### src/rtl/wave_mem_arbiter_if.sv
`default_nettype none
// ============================================================================
// Module   : wave_mem_arbiter_if
// Brief    : Bundles the channel request, grant, return and RAM read-port
//            signals of the waveform memory arbiter.
// Revision : 1.0 - initial release
// ============================================================================
interface wave_mem_arbiter_if #(
  parameter int ADDR_W = 10,
  parameter int DATA_W = 12
);
  logic              arb_en_i;

  logic              ch1_req_i;
  logic [ADDR_W-1:0] ch1_addr_i;
  logic              ch1_gnt_o;
  logic [DATA_W-1:0] ch1_data_o;
  logic              ch1_vld_o;

  logic              ch2_req_i;
  logic [ADDR_W-1:0] ch2_addr_i;
  logic              ch2_gnt_o;
  logic [DATA_W-1:0] ch2_data_o;
  logic              ch2_vld_o;

  logic              mem_en_o;
  logic [ADDR_W-1:0] mem_addr_o;
  logic [DATA_W-1:0] mem_data_i;

  // Arbiter side
  modport slave (
    input  arb_en_i,
    input  ch1_req_i, ch1_addr_i,
    output ch1_gnt_o, ch1_data_o, ch1_vld_o,
    input  ch2_req_i, ch2_addr_i,
    output ch2_gnt_o, ch2_data_o, ch2_vld_o,
    output mem_en_o, mem_addr_o,
    input  mem_data_i
  );

  // Requester / RAM side
  modport master (
    output arb_en_i,
    output ch1_req_i, ch1_addr_i,
    input  ch1_gnt_o, ch1_data_o, ch1_vld_o,
    output ch2_req_i, ch2_addr_i,
    input  ch2_gnt_o, ch2_data_o, ch2_vld_o,
    input  mem_en_o, mem_addr_o,
    output mem_data_i
  );
endinterface
`default_nettype wire

### src/rtl/wave_mem_arbiter.sv
`default_nettype none
// ============================================================================
// Module   : wave_mem_arbiter
// Brief    : Shares one synchronous waveform RAM read port between two DDS
//            channels. One grant per cycle (round-robin on ties), an owner
//            tag follows each read through the RAM latency and steers the
//            returned sample into the owning channel's output register.
// Options  : WAVE_ARB_FIXED_PRIO_EN - CH1 always wins ties (CH2 may starve).
// Revision : 1.0 - initial release
// ============================================================================
module wave_mem_arbiter #(
  parameter int ADDR_W  = 10,
  parameter int DATA_W  = 12,
  parameter int RAM_LAT = 1    // legal range 1..3
) (
  input logic               sys_clk_i,
  input logic               sys_rst_i,
  wave_mem_arbiter_if.slave bus
);

  localparam logic c_CH1 = 1'b0;
  localparam logic c_CH2 = 1'b1;

  logic              w_gnt1;
  logic              w_gnt2;
  logic              w_acc;
  logic [ADDR_W-1:0] w_acc_addr;

  logic              r_mem_en;
  logic [ADDR_W-1:0] r_mem_addr;

  // Stage 0 lines up with mem_en_o; stage RAM_LAT lines up with valid RAM data.
  logic [RAM_LAT:0]  r_tag_vld;
  logic [RAM_LAT:0]  r_tag_ch;
  logic              w_ret_vld;
  logic              w_ret_ch;

  logic [DATA_W-1:0] r_ch1_data;
  logic [DATA_W-1:0] r_ch2_data;
  logic              r_ch1_vld;
  logic              r_ch2_vld;

`ifdef WAVE_ARB_FIXED_PRIO_EN
  // Fixed priority grant: CH1 wins whenever it asks; gated off during reset.
  always_comb begin
    w_gnt1 = 1'b0;
    w_gnt2 = 1'b0;
    if (sys_rst_i && bus.arb_en_i) begin
      w_gnt1 = bus.ch1_req_i;
      w_gnt2 = bus.ch2_req_i & ~bus.ch1_req_i;
    end
  end
`else
  logic r_last;  // channel served by the most recent accepted read

  // Round-robin grant: on a tie the channel not served last wins.
  always_comb begin
    w_gnt1 = 1'b0;
    w_gnt2 = 1'b0;
    if (sys_rst_i && bus.arb_en_i) begin
      if (bus.ch1_req_i && bus.ch2_req_i) begin
        w_gnt1 = (r_last == c_CH2);
        w_gnt2 = (r_last == c_CH1);
      end else begin
        w_gnt1 = bus.ch1_req_i;
        w_gnt2 = bus.ch2_req_i;
      end
    end
  end

  // Last-served pointer moves only on an accepted read; reset favours CH1.
  always_ff @(posedge sys_clk_i or negedge sys_rst_i) begin
    if (!sys_rst_i) begin
      r_last <= c_CH2;
    end else if (w_acc) begin
      r_last <= w_gnt2 ? c_CH2 : c_CH1;
    end
  end
`endif

  // A grant is only ever raised alongside its request, so a grant is an accept.
  assign w_acc      = w_gnt1 | w_gnt2;
  assign w_acc_addr = w_gnt2 ? bus.ch2_addr_i : bus.ch1_addr_i;

  // RAM read port: enable pulses per accept, address holds when idle.
  always_ff @(posedge sys_clk_i or negedge sys_rst_i) begin
    if (!sys_rst_i) begin
      r_mem_en   <= 1'b0;
      r_mem_addr <= '0;
    end else begin
      r_mem_en <= w_acc;
      if (w_acc) begin
        r_mem_addr <= w_acc_addr;
      end
    end
  end

  // Owner tag pipeline; fixed depth keeps returns in request order.
  always_ff @(posedge sys_clk_i or negedge sys_rst_i) begin
    if (!sys_rst_i) begin
      r_tag_vld <= '0;
      r_tag_ch  <= '0;
    end else begin
      r_tag_vld <= {r_tag_vld[RAM_LAT-1:0], w_acc};
      r_tag_ch  <= {r_tag_ch[RAM_LAT-1:0], w_gnt2};
    end
  end

  assign w_ret_vld = r_tag_vld[RAM_LAT];
  assign w_ret_ch  = r_tag_ch[RAM_LAT];

  // Steer returned sample to its owner; data holds until the next return.
  always_ff @(posedge sys_clk_i or negedge sys_rst_i) begin
    if (!sys_rst_i) begin
      r_ch1_data <= '0;
      r_ch2_data <= '0;
      r_ch1_vld  <= 1'b0;
      r_ch2_vld  <= 1'b0;
    end else begin
      r_ch1_vld <= w_ret_vld & (w_ret_ch == c_CH1);
      r_ch2_vld <= w_ret_vld & (w_ret_ch == c_CH2);
      if (w_ret_vld && (w_ret_ch == c_CH1)) begin
        r_ch1_data <= bus.mem_data_i;
      end
      if (w_ret_vld && (w_ret_ch == c_CH2)) begin
        r_ch2_data <= bus.mem_data_i;
      end
    end
  end

  assign bus.ch1_gnt_o  = w_gnt1;
  assign bus.ch2_gnt_o  = w_gnt2;
  assign bus.ch1_data_o = r_ch1_data;
  assign bus.ch2_data_o = r_ch2_data;
  assign bus.ch1_vld_o  = r_ch1_vld;
  assign bus.ch2_vld_o  = r_ch2_vld;
  assign bus.mem_en_o   = r_mem_en;
  assign bus.mem_addr_o = r_mem_addr;

endmodule
`default_nettype wire

### src/flat_wrapper.sv
// flat-port wrapper written by rule: the top's interface ports become plain ports
module wave_mem_arbiter_flat 
#(
  parameter int ADDR_W  = 10,
  parameter int DATA_W  = 12,
  parameter int RAM_LAT = 1                       
)
  (sys_clk_i, sys_rst_i, bus_arb_en_i, bus_ch1_req_i, bus_ch1_addr_i, bus_ch1_gnt_o, bus_ch1_data_o, bus_ch1_vld_o, bus_ch2_req_i, bus_ch2_addr_i, bus_ch2_gnt_o, bus_ch2_data_o, bus_ch2_vld_o, bus_mem_en_o, bus_mem_addr_o, bus_mem_data_i);
  wave_mem_arbiter_if #(.ADDR_W(ADDR_W), .DATA_W(DATA_W)) bus_i ();
  input logic sys_clk_i;
  input logic sys_rst_i;
  input wire logic [$bits(bus_i.arb_en_i)-1:0] bus_arb_en_i;
  input wire logic [$bits(bus_i.ch1_req_i)-1:0] bus_ch1_req_i;
  input wire logic [$bits(bus_i.ch1_addr_i)-1:0] bus_ch1_addr_i;
  output wire logic [$bits(bus_i.ch1_gnt_o)-1:0] bus_ch1_gnt_o;
  output wire logic [$bits(bus_i.ch1_data_o)-1:0] bus_ch1_data_o;
  output wire logic [$bits(bus_i.ch1_vld_o)-1:0] bus_ch1_vld_o;
  input wire logic [$bits(bus_i.ch2_req_i)-1:0] bus_ch2_req_i;
  input wire logic [$bits(bus_i.ch2_addr_i)-1:0] bus_ch2_addr_i;
  output wire logic [$bits(bus_i.ch2_gnt_o)-1:0] bus_ch2_gnt_o;
  output wire logic [$bits(bus_i.ch2_data_o)-1:0] bus_ch2_data_o;
  output wire logic [$bits(bus_i.ch2_vld_o)-1:0] bus_ch2_vld_o;
  output wire logic [$bits(bus_i.mem_en_o)-1:0] bus_mem_en_o;
  output wire logic [$bits(bus_i.mem_addr_o)-1:0] bus_mem_addr_o;
  input wire logic [$bits(bus_i.mem_data_i)-1:0] bus_mem_data_i;
  assign bus_i.arb_en_i = bus_arb_en_i;
  assign bus_i.ch1_req_i = bus_ch1_req_i;
  assign bus_i.ch1_addr_i = bus_ch1_addr_i;
  assign bus_ch1_gnt_o = bus_i.ch1_gnt_o;
  assign bus_ch1_data_o = bus_i.ch1_data_o;
  assign bus_ch1_vld_o = bus_i.ch1_vld_o;
  assign bus_i.ch2_req_i = bus_ch2_req_i;
  assign bus_i.ch2_addr_i = bus_ch2_addr_i;
  assign bus_ch2_gnt_o = bus_i.ch2_gnt_o;
  assign bus_ch2_data_o = bus_i.ch2_data_o;
  assign bus_ch2_vld_o = bus_i.ch2_vld_o;
  assign bus_mem_en_o = bus_i.mem_en_o;
  assign bus_mem_addr_o = bus_i.mem_addr_o;
  assign bus_i.mem_data_i = bus_mem_data_i;
  wave_mem_arbiter #(.ADDR_W(ADDR_W), .DATA_W(DATA_W), .RAM_LAT(RAM_LAT)) u_core (.sys_clk_i(sys_clk_i), .sys_rst_i(sys_rst_i), .bus(bus_i));
endmodule
### config.mk
export PLATFORM = ihp-sg13g2
export DESIGN_NAME = wave_mem_arbiter_flat
export DESIGN_NICKNAME = d
export VERILOG_FILES = /design/src/rtl/wave_mem_arbiter_if.sv /design/src/rtl/wave_mem_arbiter.sv /design/src/flat_wrapper.sv
export SDC_FILE = /design/constraint.sdc
export NUM_CORES = 1
export LEC_CHECK = 0
export ABC_AREA = 1
export BUFFER_PORTS_ARGS = -buffer_cell sg13g2_buf_2
export CORE_MARGIN = 20
export CORE_UTILIZATION = 53
export DETAILED_ROUTE_END_ITERATION = 16
export GPL_ROUTABILITY_DRIVEN = 0
export PLACE_DENSITY = 0.86
export SYNTH_ARGS = -nofsm -noshare
export SYNTH_HDL_FRONTEND = slang
export SYNTH_SLANG_ARGS = --single-unit
### constraint.sdc
create_clock -name sys_clk_i -period 1.98 [get_ports sys_clk_i]
set_input_delay 0.099 -clock sys_clk_i [delete_from_list [all_inputs] [get_ports sys_clk_i]]
set_output_delay 0.099 -clock sys_clk_i [all_outputs]
set_load 0.005 [all_outputs]
### Yosys cells after proc, flatten, opt, wreduce, memory -nomap -nowiden

Index checks and enable logic that the tools add are counted.

* flip-flop bits (word level): 42
* bits in latches: 0
* RAM bits: 0
* bits in read-only memories: 0
* output and inout bits: 39
* logic and storage cells: 24
* memories: 0

* add/subtract/negate cells: 0
* multiply operators: 0
* div/mod/pow operators: 0
* order comparisons: 0
* equal/unequal tests: 0
* shift-type cells: 0
* multiplexer cells: 6
* bitwise logic cells: 5
* reductions and logical operators: 4

Operator list (count)
* $mux 10: 1
* $mux 1: 5
* $logic_and 1x1->1: 4
* $and 1x1->1: 2
* $not 1->1: 2
* $or 1x1->1: 1

### Depth between registers and ports, before layout

Gate-level depths: netlist of run 1.

* depth in word-level cells: 4
* mapped depth: 8
* depth with buffers taken out: 7

### Worst setup path before layout of run 1

No wires, ideal clock.

* kind: register -> register
* from: register u_core.r_last
* to: register u_core.r_mem_addr[1] (netlist: u_core.bus.mem_addr_o[1])
* library setup time: 0.118 ns
* arrival time: 0.610 ns
* slack: 1.251 ns
* cell stages (with the launch flop): 7
* buffers on the path: 1
* path through: dfrbpq_1 -> nand2_2 -> nand4_1 -> nand2_2 -> buf_8 -> nand2_2 -> nand2_2

* word-level cells in the longest chain between the ends: 4
* elaborated cells between the ends (all ways): 7
* those cells by class: mux (5); bitwise (2)

Ends and longest elaborated chain
* start, declared: RTL line wave_mem_arbiter.sv:54 `logic r_last;`
* start signal, assigned: RTL line wave_mem_arbiter.sv:74 `r_last <= c_CH2;`
* start signal, assigned: RTL line wave_mem_arbiter.sv:76 `r_last <= w_gnt2 ? c_CH2 : c_CH1;`
* $not 1->1: RTL line wave_mem_arbiter.sv:63 `w_gnt2 = (r_last == c_CH1);`
* $mux 1: RTL line wave_mem_arbiter.sv:61 `if (bus.ch1_req_i && bus.ch2_req_i) begin`
* $mux 1: RTL line wave_mem_arbiter.sv:60 `if (sys_rst_i && bus.arb_en_i) begin`
* $or 1x1->1 (*): RTL line wave_mem_arbiter.sv:82 `assign w_acc = w_gnt1 | w_gnt2;`
* via u_core.w_acc: RTL line wave_mem_arbiter.sv:26 `logic w_acc;`
* end signal, assigned: RTL line wave_mem_arbiter.sv:93 `r_mem_addr <= w_acc_addr;`
* end, declared: RTL line wave_mem_arbiter.sv:30 `logic [ADDR_W-1:0] r_mem_addr;`

Mark *: on every way through the listed nets, which the timed path passes. The rest lies on a longest branch.
A chain may end at the register's enable or synchronous reset.

### Worst setup path in the final report of run 1

* from: register u_core.r_last
* to: register u_core.r_mem_addr[1] (netlist: u_core.bus.mem_addr_o[1])

* word-level cells in the longest chain between the ends: 4
* elaborated cells between the ends (all ways): 7
* those cells by class: mux (5); bitwise (2)

Ends and longest elaborated chain (RTL line)
* $not 1->1: wave_mem_arbiter.sv:63
* $mux 1: wave_mem_arbiter.sv:61
* $mux 1: wave_mem_arbiter.sv:60
* $mux 10 or $or 1x1->1 (tied branches): wave_mem_arbiter.sv:83, wave_mem_arbiter.sv:82

Parallel ways exist; a longest one is shown, timed or not.

==> results of run 1 <==
per-stage QoR:
stage / setup slack [ns] / hold WS (ns)
after floorplan: 1.251 / 0.1836
after global placement: 0.8515 / 0.1940
final: 0.7940 / 0.05816
after global routing: 0.6810 / 0.04734
after detailed placement: 0.7645 / 0.1924
after CTS: 0.7790 / 0.05244
power groups by stage:
stage          Sequential (mW)  Combinational, mW  Clock (mW)
3_5_place_dp              1.44              0.379           0
2_1_floorplan             1.44              0.150           0
3_3_place_gp              1.43              0.367           0
4_1_cts                   1.43              0.380       0.370
5_1_grt                   1.44              0.412       0.395
6_report                  1.43              0.370       0.361
synthesized netlist by cell type:
cell / instances
nand3_1: 20
buf_4: 3
nor2_1: 12
buf_8: 1
nand2_2: 40
nor2b_1: 1
o21ai_1: 12
buf_1: 1
inv_1: 16
buf_2: 6
nor2b_2: 1
dfrbpq_1: 41
nand2_1: 18
a21oi_1: 13
nand4_1: 1
layer usage:
metal	global-route usage, %	vias up	routed length (um)	share of wire (%)
Metal1	-	823	-	-
Metal2	19.70	659	4096	60
Metal3	8.915	38	2486	37
Metal4	0	0	202	3.0
Metal5	0	-	0	0
registers in the layout, summed over array words and instances, names as in the netlist:
name                   cells
u_core.bus.ch1_data_o     12
u_core.bus.mem_addr_o     10
u_core.r_tag_vld           2
u_core.bus.ch2_data_o     12
u_core.bus.ch2_vld_o       1
u_core.bus.ch1_vld_o       1
u_core.r_last              1
u_core.r_tag_ch            2
kinds of logic after synthesis:
logic type | Yosys count | synth area share (%)
AOI/OAI and AO/OA | 25 | 6.834
DFF | 41 | 60.52
and+or+nand+nor | 93 | 26.13
buffers and inverters | 27 | 6.506
area by class of cell:
type | instances | area, um2 | area share [%]
Sequential cell | 41 | 2009 | 47.92
Clock buffer | 9 | 130.6 | 3.117
Timing Repair Buffer | 96 | 832.8 | 19.87
Inverter | 16 | 87.09 | 2.078
Clock inverter | 7 | 38.10 | 0.9091
Multi-Input combinational cell | 118 | 1094 | 26.10
worst min-delay path by stage:
stage | from | to | slack (ns) | cells past startpoint
global route | bus_mem_data_i[8] | u_core.bus.ch1_data_o[8] | 0.05 | 3
CTS | bus_mem_data_i[10] | u_core.bus.ch1_data_o[10] | 0.05 | 3
detailed placement | u_core.r_tag_ch[0] | u_core.r_tag_ch[1] | 0.19 | 0
finish | bus_mem_data_i[8] | u_core.bus.ch1_data_o[8] | 0.06 | 3
global placement | u_core.r_tag_ch[0] | u_core.r_tag_ch[1] | 0.19 | 0
floorplan | u_core.r_tag_ch[0] | u_core.r_tag_ch[1] | 0.18 | 0
critical path, stage by stage, from the launching register on:
cell and delay [ns]:
dfrbpq_1 0.19, nand2_2 0.03, nand4_1 0.33, nand2_2 0.14, buf_1 0.25, nand2_2 0.10
nand2_2 0.03
==> impl_metrics.tcl, run 1 <==
set metrics [dict create \
    crit_end "u_core.bus.mem_addr_o[1]" \
    hold_viol 0 \
    tns_ns 0 \
    grt_pass1_vias 1553 \
    wl_mm 6.786 \
    leakage_nw 136.0 \
    grt_usage_pct 6.783 \
    swShare_pct 19.70 \
    synth_nets 223 \
    power.switching_uw 424.8 \
    drt_first_iter_violations 74 \
    grt_pass1_wl_mm 10.41 \
    start_util_pct 55.76 \
    max_freq_mhz 843.2 \
    end_kind "flop" \
    die_x_um 119.1 \
    run_status "finished clean" \
    final_cell_mix "75 x buf_2, 41 x dfrbpq_1, 40 x nand2_2" \
    worstHoldPathType "in -> reg" \
    final_common_cell "buf_2" \
    clock-root-buffer "buf_4" \
    clk_pin_slew_ns 0.04 \
    cts_buffer_depth 2 \
    synth.distinct_cells 15 \
    die_y_um 119.1 \
    r2r-start "u_core.r_last" \
    rsz0062_at_grt "no" \
    antenna_found_initial 0 \
    diodes 0 \
    path_class "reg -> reg" \
    tightest_slew_ns 0.4018 \
    num_rows 20 \
    fin_util_pct 70.43 \
    peakVddDrop_mv 4.321 \
    drive_gt1_share_pct 43.55 \
    p_int_mw 1.731 \
    r2r_setup_slack_ns 0.79 \
    route.detailed.wl_per_inst_um 23.64 \
    finalCriticalPeriod_ns 1.186 \
    reg2regPathDepth 6 \
    yosysSeqAreaShare_pct 60.52 \
    synthTopCellsByArea "dfrbpq_1 61%, nand2_2 13%, nand3_1 5.5%, nand2_1 3.9%, a21oi_1 3.6%" \
    nets 319 \
    power_frac_seq_pct 66.1 \
    cts_tree "built" \
    finalClockSkew_ns 0.004854 \
    fp.coreArea_mm2 0.005951 \
    postCtsHoldBufs 0 \
    power_density_mw_per_mm2 514.5 \
    netlist_area_mm2 0.003319 \
    setup_viol 0 \
    placed_area_mm2 0.004023 \
    post_cts_resized 0 \
    num_vias 1520 \
    n_fill_cell 288 \
    final_cell_area_mm2 0.004191 \
    crit_fanout 8 \
    yosys_warnings 1 \
    required_ns 2.08 \
    dieArea_mm2 0.01419 \
    r2r_end "u_core.bus.mem_addr_o[1]" \
    clock-sinks 41 \
    pin_count 76 \
    synth_top_area_share_pct 60.52 \
    min_period_over_period_pct 59.90 \
    drv_fanout 0 \
    ys_seq_elements 41 \
    insertion_delay_ns 0.22 \
    drv_cap 0 \
    h-tree-depth 3 \
    critPathLaunchType "flop" \
    slew_violations 0 \
    tap-cell-count 0 \
    postCtsSetupRepairBufs 0 \
    dp.cells 271 \
    vias_per_cell 5.296 \
    synth_cells 186 \
    power_frac_clock_pct 16.7 \
    dp_hpwl_mm 5.661 \
    stdcell_count 287 \
    crit_arrival_ns 1.29 \
    io_buffers 75 \
    crit_start "u_core.r_last" \
    cts_made_buffers 9 \
    drtAntennaViolNets 0 \
    p_total_mw 2.156 \
    grt_max_degree 9 \
    syn_area_per_cell_um2 17.84 \
    drt-pass1-iter-count 4 \
    power_frac_comb_pct 17.1 \
    yosysTopAreaCell "dfrbpq_1" \
    gr-total-overflow 0 \
    relSlewSlack_pct 83.97 \
    drc 0 \
    syn2layout_area_growth_pct 26.30 \
]
No activity file was read; power rests on OpenSTA's default activity.
==> inputs of run 2 (changes only) <==
Settings changed: CORE_UTILIZATION 53 to 45, PLACE_DENSITY 0.86 to 0.78.
Clock period 1.98 ns to 1 ns, I/O delays scaled along.
==> impl_metrics.tcl, run 2 (synthesis results as in run 1) <==
set metrics [dict create \
    r2r-start "u_core.r_last" \
    tns_ns 0 \
    route.detailed.wl_per_inst_um 22.39 \
    die_x_um 125.9 \
    grt_pass1_vias 1612 \
    slew_violations 0 \
    path_buf_inv 4 \
    final_common_cell "buf_2" \
    crit_arrival_ns 0.87 \
    grt_max_degree 9 \
    wl_mm 6.696 \
    gr-total-overflow 0 \
    path_class "reg -> out" \
    io_buffers 75 \
    hold_viol 0 \
    max_stage_delay_ns 0.19 \
    leakage_nw 195.4 \
    dp_hpwl_mm 5.392 \
    cts_made_buffers 9 \
    max_freq_mhz 1092 \
    min_to "u_core.bus.ch1_data_o[5]" \
    drv_cap 0 \
    antenna_found_initial 0 \
    crit_chain "nand2_2 > nand4_1 > buf_2 > buf_2 > inv_1 > buf_2" \
    reg2regPathDepth 9 \
    crit_top_cell "buf_2" \
    grt_usage_pct 6.021 \
    finalCriticalPeriod_ns 0.9154 \
    tap-cell-count 0 \
    setup_viol 0 \
    crit_fanout 8 \
    vias_per_cell 5.040 \
    power_density_mw_per_mm2 985.6 \
    finalClockSkew_ns 0.001401 \
    start_util_pct 46.71 \
    diodes 0 \
    critPathLaunchType "flop" \
    die_y_um 125.9 \
    hold_path.startpoint "bus_mem_data_i[5]" \
    drv_fanout 0 \
    clock-sinks 41 \
    drt_first_iter_violations 51 \
    relSlewSlack_pct 90.91 \
    dieArea_mm2 0.01584 \
    pin_count 76 \
    insertion_delay_ns 0.23 \
    drtAntennaViolNets 0 \
    h-tree-depth 3 \
    required_ns 0.95 \
    cpLargestDelayFamily "buffers and inverters" \
    rsz0062_at_grt "no" \
    num_rows 22 \
    cts_tree "built" \
    run_status "finished clean" \
    final_cell_mix "83 x buf_2, 40 x nand2_2, 40 x dfrbpq_1" \
    whs_ns 0.005261 \
    r2r_end "u_core.bus.mem_addr_o[5]" \
    clock-root-buffer "buf_4" \
    r2r_setup_slack_ns 0.10 \
    worstHoldPathType "in -> reg" \
    min_period_over_period_pct 91.54 \
    min_delay_path_depth 3 \
    syn2layout_area_growth_pct 31.00 \
    fp.coreArea_mm2 0.007105 \
    drc 0 \
    fin_util_pct 61.18 \
    nets 331 \
    drive_gt1_share_pct 45.15 \
    crit_slowest_cell "dfrbpq_2" \
    end_kind "output port" \
    clk_pin_slew_ns 0.04 \
    drt-pass1-iter-count 4 \
    num_vias 1507 \
    grt_pass1_wl_mm 10.16 \
    tightest_slew_ns 0.2280 \
    cts_buffer_depth 2 \
    peakVddDrop_mv 5.302 \
]
## run 2: changes by cell type in the layout (fill, tap and decap cells not counted), sizes merged
cell	previous run	this run
dlygate4sd3	0	5
buf	105	112
## run 2: report_power, final
part           internal [mW]  switching [mW]
logic                  0.395           0.342
registers               2.70           0.125
clock network          0.351           0.368
## run 2: cell type report
class	count	area [um2]
fillers	417	2758
flip-flops and latches	41	2010
multi-input cells	118	1094
repair buffers	108	987.0
clock buffers	9	130.6
inverters	16	87.09
clock inverters	7	38.10
## run 2: what timing repair did
item | 4_1_cts | 5_1_grt
hold endpoints to repair | 3 | 2
gates resized for setup | 0 | 4
endpoints found under the setup margin | 0 | 2
hold buffers | 3 | 2
setup buffers | 0 | 3
## run 2: worst max-delay path by stage
stage / slack, ns / start / cells past startpoint / to
floorplan: 0.27 / u_core.r_last / 6 / u_core.bus.mem_addr_o[1]
global placement: 0.14 / sys_rst_i / 4 / u_core.bus.ch2_data_o[8]
detailed placement: 0.14 / sys_rst_i / 4 / u_core.bus.ch2_data_o[2]
CTS: 0.0007 / u_core.r_last / 5 / bus_ch1_gnt_o
global route: 0.004 / u_core.r_last / 6 / bus_ch2_gnt_o
finish: 0.08 / u_core.r_last / 6 / bus_ch1_gnt_o
## run 2: worst register-to-register path, stage by stage (launching register included)
cell      delay [ns]
dfrbpq_2        0.19
inv_1           0.05
nand2_2         0.08
nand2_2         0.06
buf_1           0.08
buf_2           0.14
nand2_2         0.07
nand2_2         0.04
nand2_2         0.05
nand2_2         0.03
## run 2: through the flow
step | cell area, um2 | std cells | total power [mW] | setup slack (ns)
4_1_cts | 4284 | 294 | 4.324 | 0.0007112
2_1_floorplan | 3319 | 186 | 3.140 | 0.2714
3_3_place_gp | 4066 | 275 | 3.576 | 0.1413
3_5_place_dp | 4066 | 275 | 3.599 | 0.1390
5_1_grt | 4347 | 299 | 4.501 | 0.003807
6_report | 4347 | 299 | 4.285 | 0.08459
## run 2: layer usage
layer | GRT usage, % | up-vias | wire (um)
Metal5 | 0 | - | 0
Metal4 | 0 | 0 | 16
Metal3 | 10.75 | 4 | 3434
Metal2 | 13.65 | 660 | 3244
Metal1 | - | 843 | -
==> inputs of run 3 (changes only) <==
Settings changed: BUFFER_PORTS_ARGS -buffer_cell sg13g2_buf_2 to default, CORE_UTILIZATION 45 to 60, DONT_BUFFER_PORTS from default to 1, PLACE_DENSITY 0.78 to 0.8.
Clock period 1 ns to 0.9 ns, I/O delays scaled along.
==> impl_metrics.tcl, run 3 (synthesis results as in run 1) <==
set metrics [dict create \
    run_status "complete, but fails checks" \
    violations "max-fanout violations" \
    finalClockSkew_ns 0.003628 \
    cts_made_buffers 9 \
    dieArea_mm2 0.01308 \
    finalCriticalPeriod_ns 0.8789 \
    clk_pin_slew_ns 0.04 \
    drv_fanout 1 \
    end_kind "flop" \
    crit_arrival_ns 0.98 \
    grt_pass1_wl_mm 10.24 \
    io_buffers 0 \
    fp.coreArea_mm2 0.005030 \
    fin_util_pct 80.88 \
    critPathLaunchType "flop" \
    drv_cap 0 \
    p_int_mw 3.660 \
    route.detailed.wl_per_inst_um 28.89 \
    power_frac_clock_pct 17.5 \
    min_period_over_period_pct 97.66 \
    hold_viol 0 \
    crit_start "u_core.r_last" \
    start_util_pct 65.98 \
    grt_max_degree 44 \
    worstHoldPathType "in -> reg" \
    drtAntennaViolNets 0 \
    path_class "reg -> reg" \
    r2r-start "u_core.r_last" \
    peakVddDrop_mv 6.826 \
    n_fill_cell 198 \
    power_density_mw_per_mm2 1121 \
    final_cell_mix "40 x nand2_2, 40 x dfrbpq_1, 22 x dlygate4sd3_1" \
    num_vias 1404 \
    whs_ns 0.01854 \
    relSlewSlack_pct 93.44 \
    power_frac_seq_pct 71.0 \
    wl_mm 6.933 \
    dr_wl_metal3_mm 2.607 \
    vias_per_cell 5.850 \
    max_freq_mhz 1138 \
    drive_gt1_share_pct 27.92 \
    diodes 0 \
    cts_buffer_depth 2 \
    power.switching_uw 898.6 \
    crit_fanout 8 \
    die_x_um 114.4 \
    setup_viol 0 \
    hold_path.startpoint "bus_ch2_addr_i[0]" \
    tns_ns 0 \
    p_total_mw 4.558 \
    gr-total-overflow 0 \
    clock-sinks 41 \
    drc 0 \
    insertion_delay_ns 0.22 \
    die_y_um 114.4 \
    clock-root-buffer "buf_4" \
    slew_violations 0 \
    grt_usage_pct 7.410 \
    wl_metal2_mm 4.237 \
    tightest_slew_ns 0.1646 \
    nets 272 \
    antenna_found_initial 0 \
    drt-pass1-iter-count 4 \
    syn2layout_area_growth_pct 22.58 \
    tap-cell-count 0 \
    power_frac_comb_pct 11.5 \
    wl_metal4_um 88 \
    h-tree-depth 3 \
    grt_pass1_vias 1427 \
    required_ns 1.00 \
    cts_tree "built" \
    leakage_nw 93.60 \
    drt_first_iter_violations 92 \
    num_rows 18 \
    pin_count 76 \
    dp_hpwl_mm 4.944 \
    swShare_pct 19.71 \
]
-- run 3: layer usage --
metal	up-vias	GRT usage [%]	part of all wire, %
Metal5	-	0	0
Metal4	0	0	1.3
Metal3	28	9.729	38
Metal2	648	21.40	61
Metal1	728	-	-
-- run 3: what timing repair did --
action,in CTS,in global routing
endpoints found under the setup margin,3,23
gates resized for setup,6,10
hold buffers,22,1
hold endpoints to repair,75,41
pin swaps,0,2
setup buffers,2,4
-- run 3: per-stage QoR --
step,std cells,instance area [um2],setup slack (ns)
after detailed placement,195,3364,-0.001527
after global routing,240,4068,-0.01835
after floorplan,186,3319,0.1714
after global placement,195,3364,0.07487
final,240,4068,0.02105
after CTS,235,3925,0.01187
-- run 3: area by class of cell --
cell class | instances | area (um2) | area share [%]
Multi-Input combinational cell | 118 | 1098 | 26.98
Clock inverter | 7 | 38.10 | 0.9367
Clock buffer | 9 | 130.6 | 3.211
Inverter | 16 | 90.72 | 2.230
Sequential cell | 41 | 2010 | 49.42
Timing Repair Buffer | 49 | 700.4 | 17.22
-- run 3: power by group through the flow --
stage | sequential, mW | clock, mW | combinational (mW)
floorplan | 3.16 | 0 | 0.330
detailed placement | 3.28 | 0 | 0.394
global route | 3.28 | 0.888 | 0.589
CTS | 3.26 | 0.809 | 0.460
finish | 3.24 | 0.797 | 0.525
global placement | 3.27 | 0 | 0.366
-- run 3: final timing paths --
path | to | cells after the start | slack, ns
max | u_core.bus.mem_addr_o[3] | 9 | 0.02
min | u_core.bus.mem_addr_o[0] | 4 | 0.02
max reg2reg | u_core.bus.mem_addr_o[3] | 9 | 0.02
min reg2reg | u_core.r_tag_ch[1] | 0 | 0.20
max in group asynchronous | u_core.bus.mem_addr_o[4] | 1 | 0.83
min in group asynchronous | u_core.r_last | 1 | 0.04
-- run 3: critical path, stage by stage (launching register included) --
cell      delay (ns)
dfrbpq_2        0.20
inv_2           0.04
nand2_2         0.08
nand2_2         0.06
buf_4           0.12
buf_8           0.09
nand2_2         0.05
nand2_2         0.04
nand2_2         0.05
nand2_2         0.03
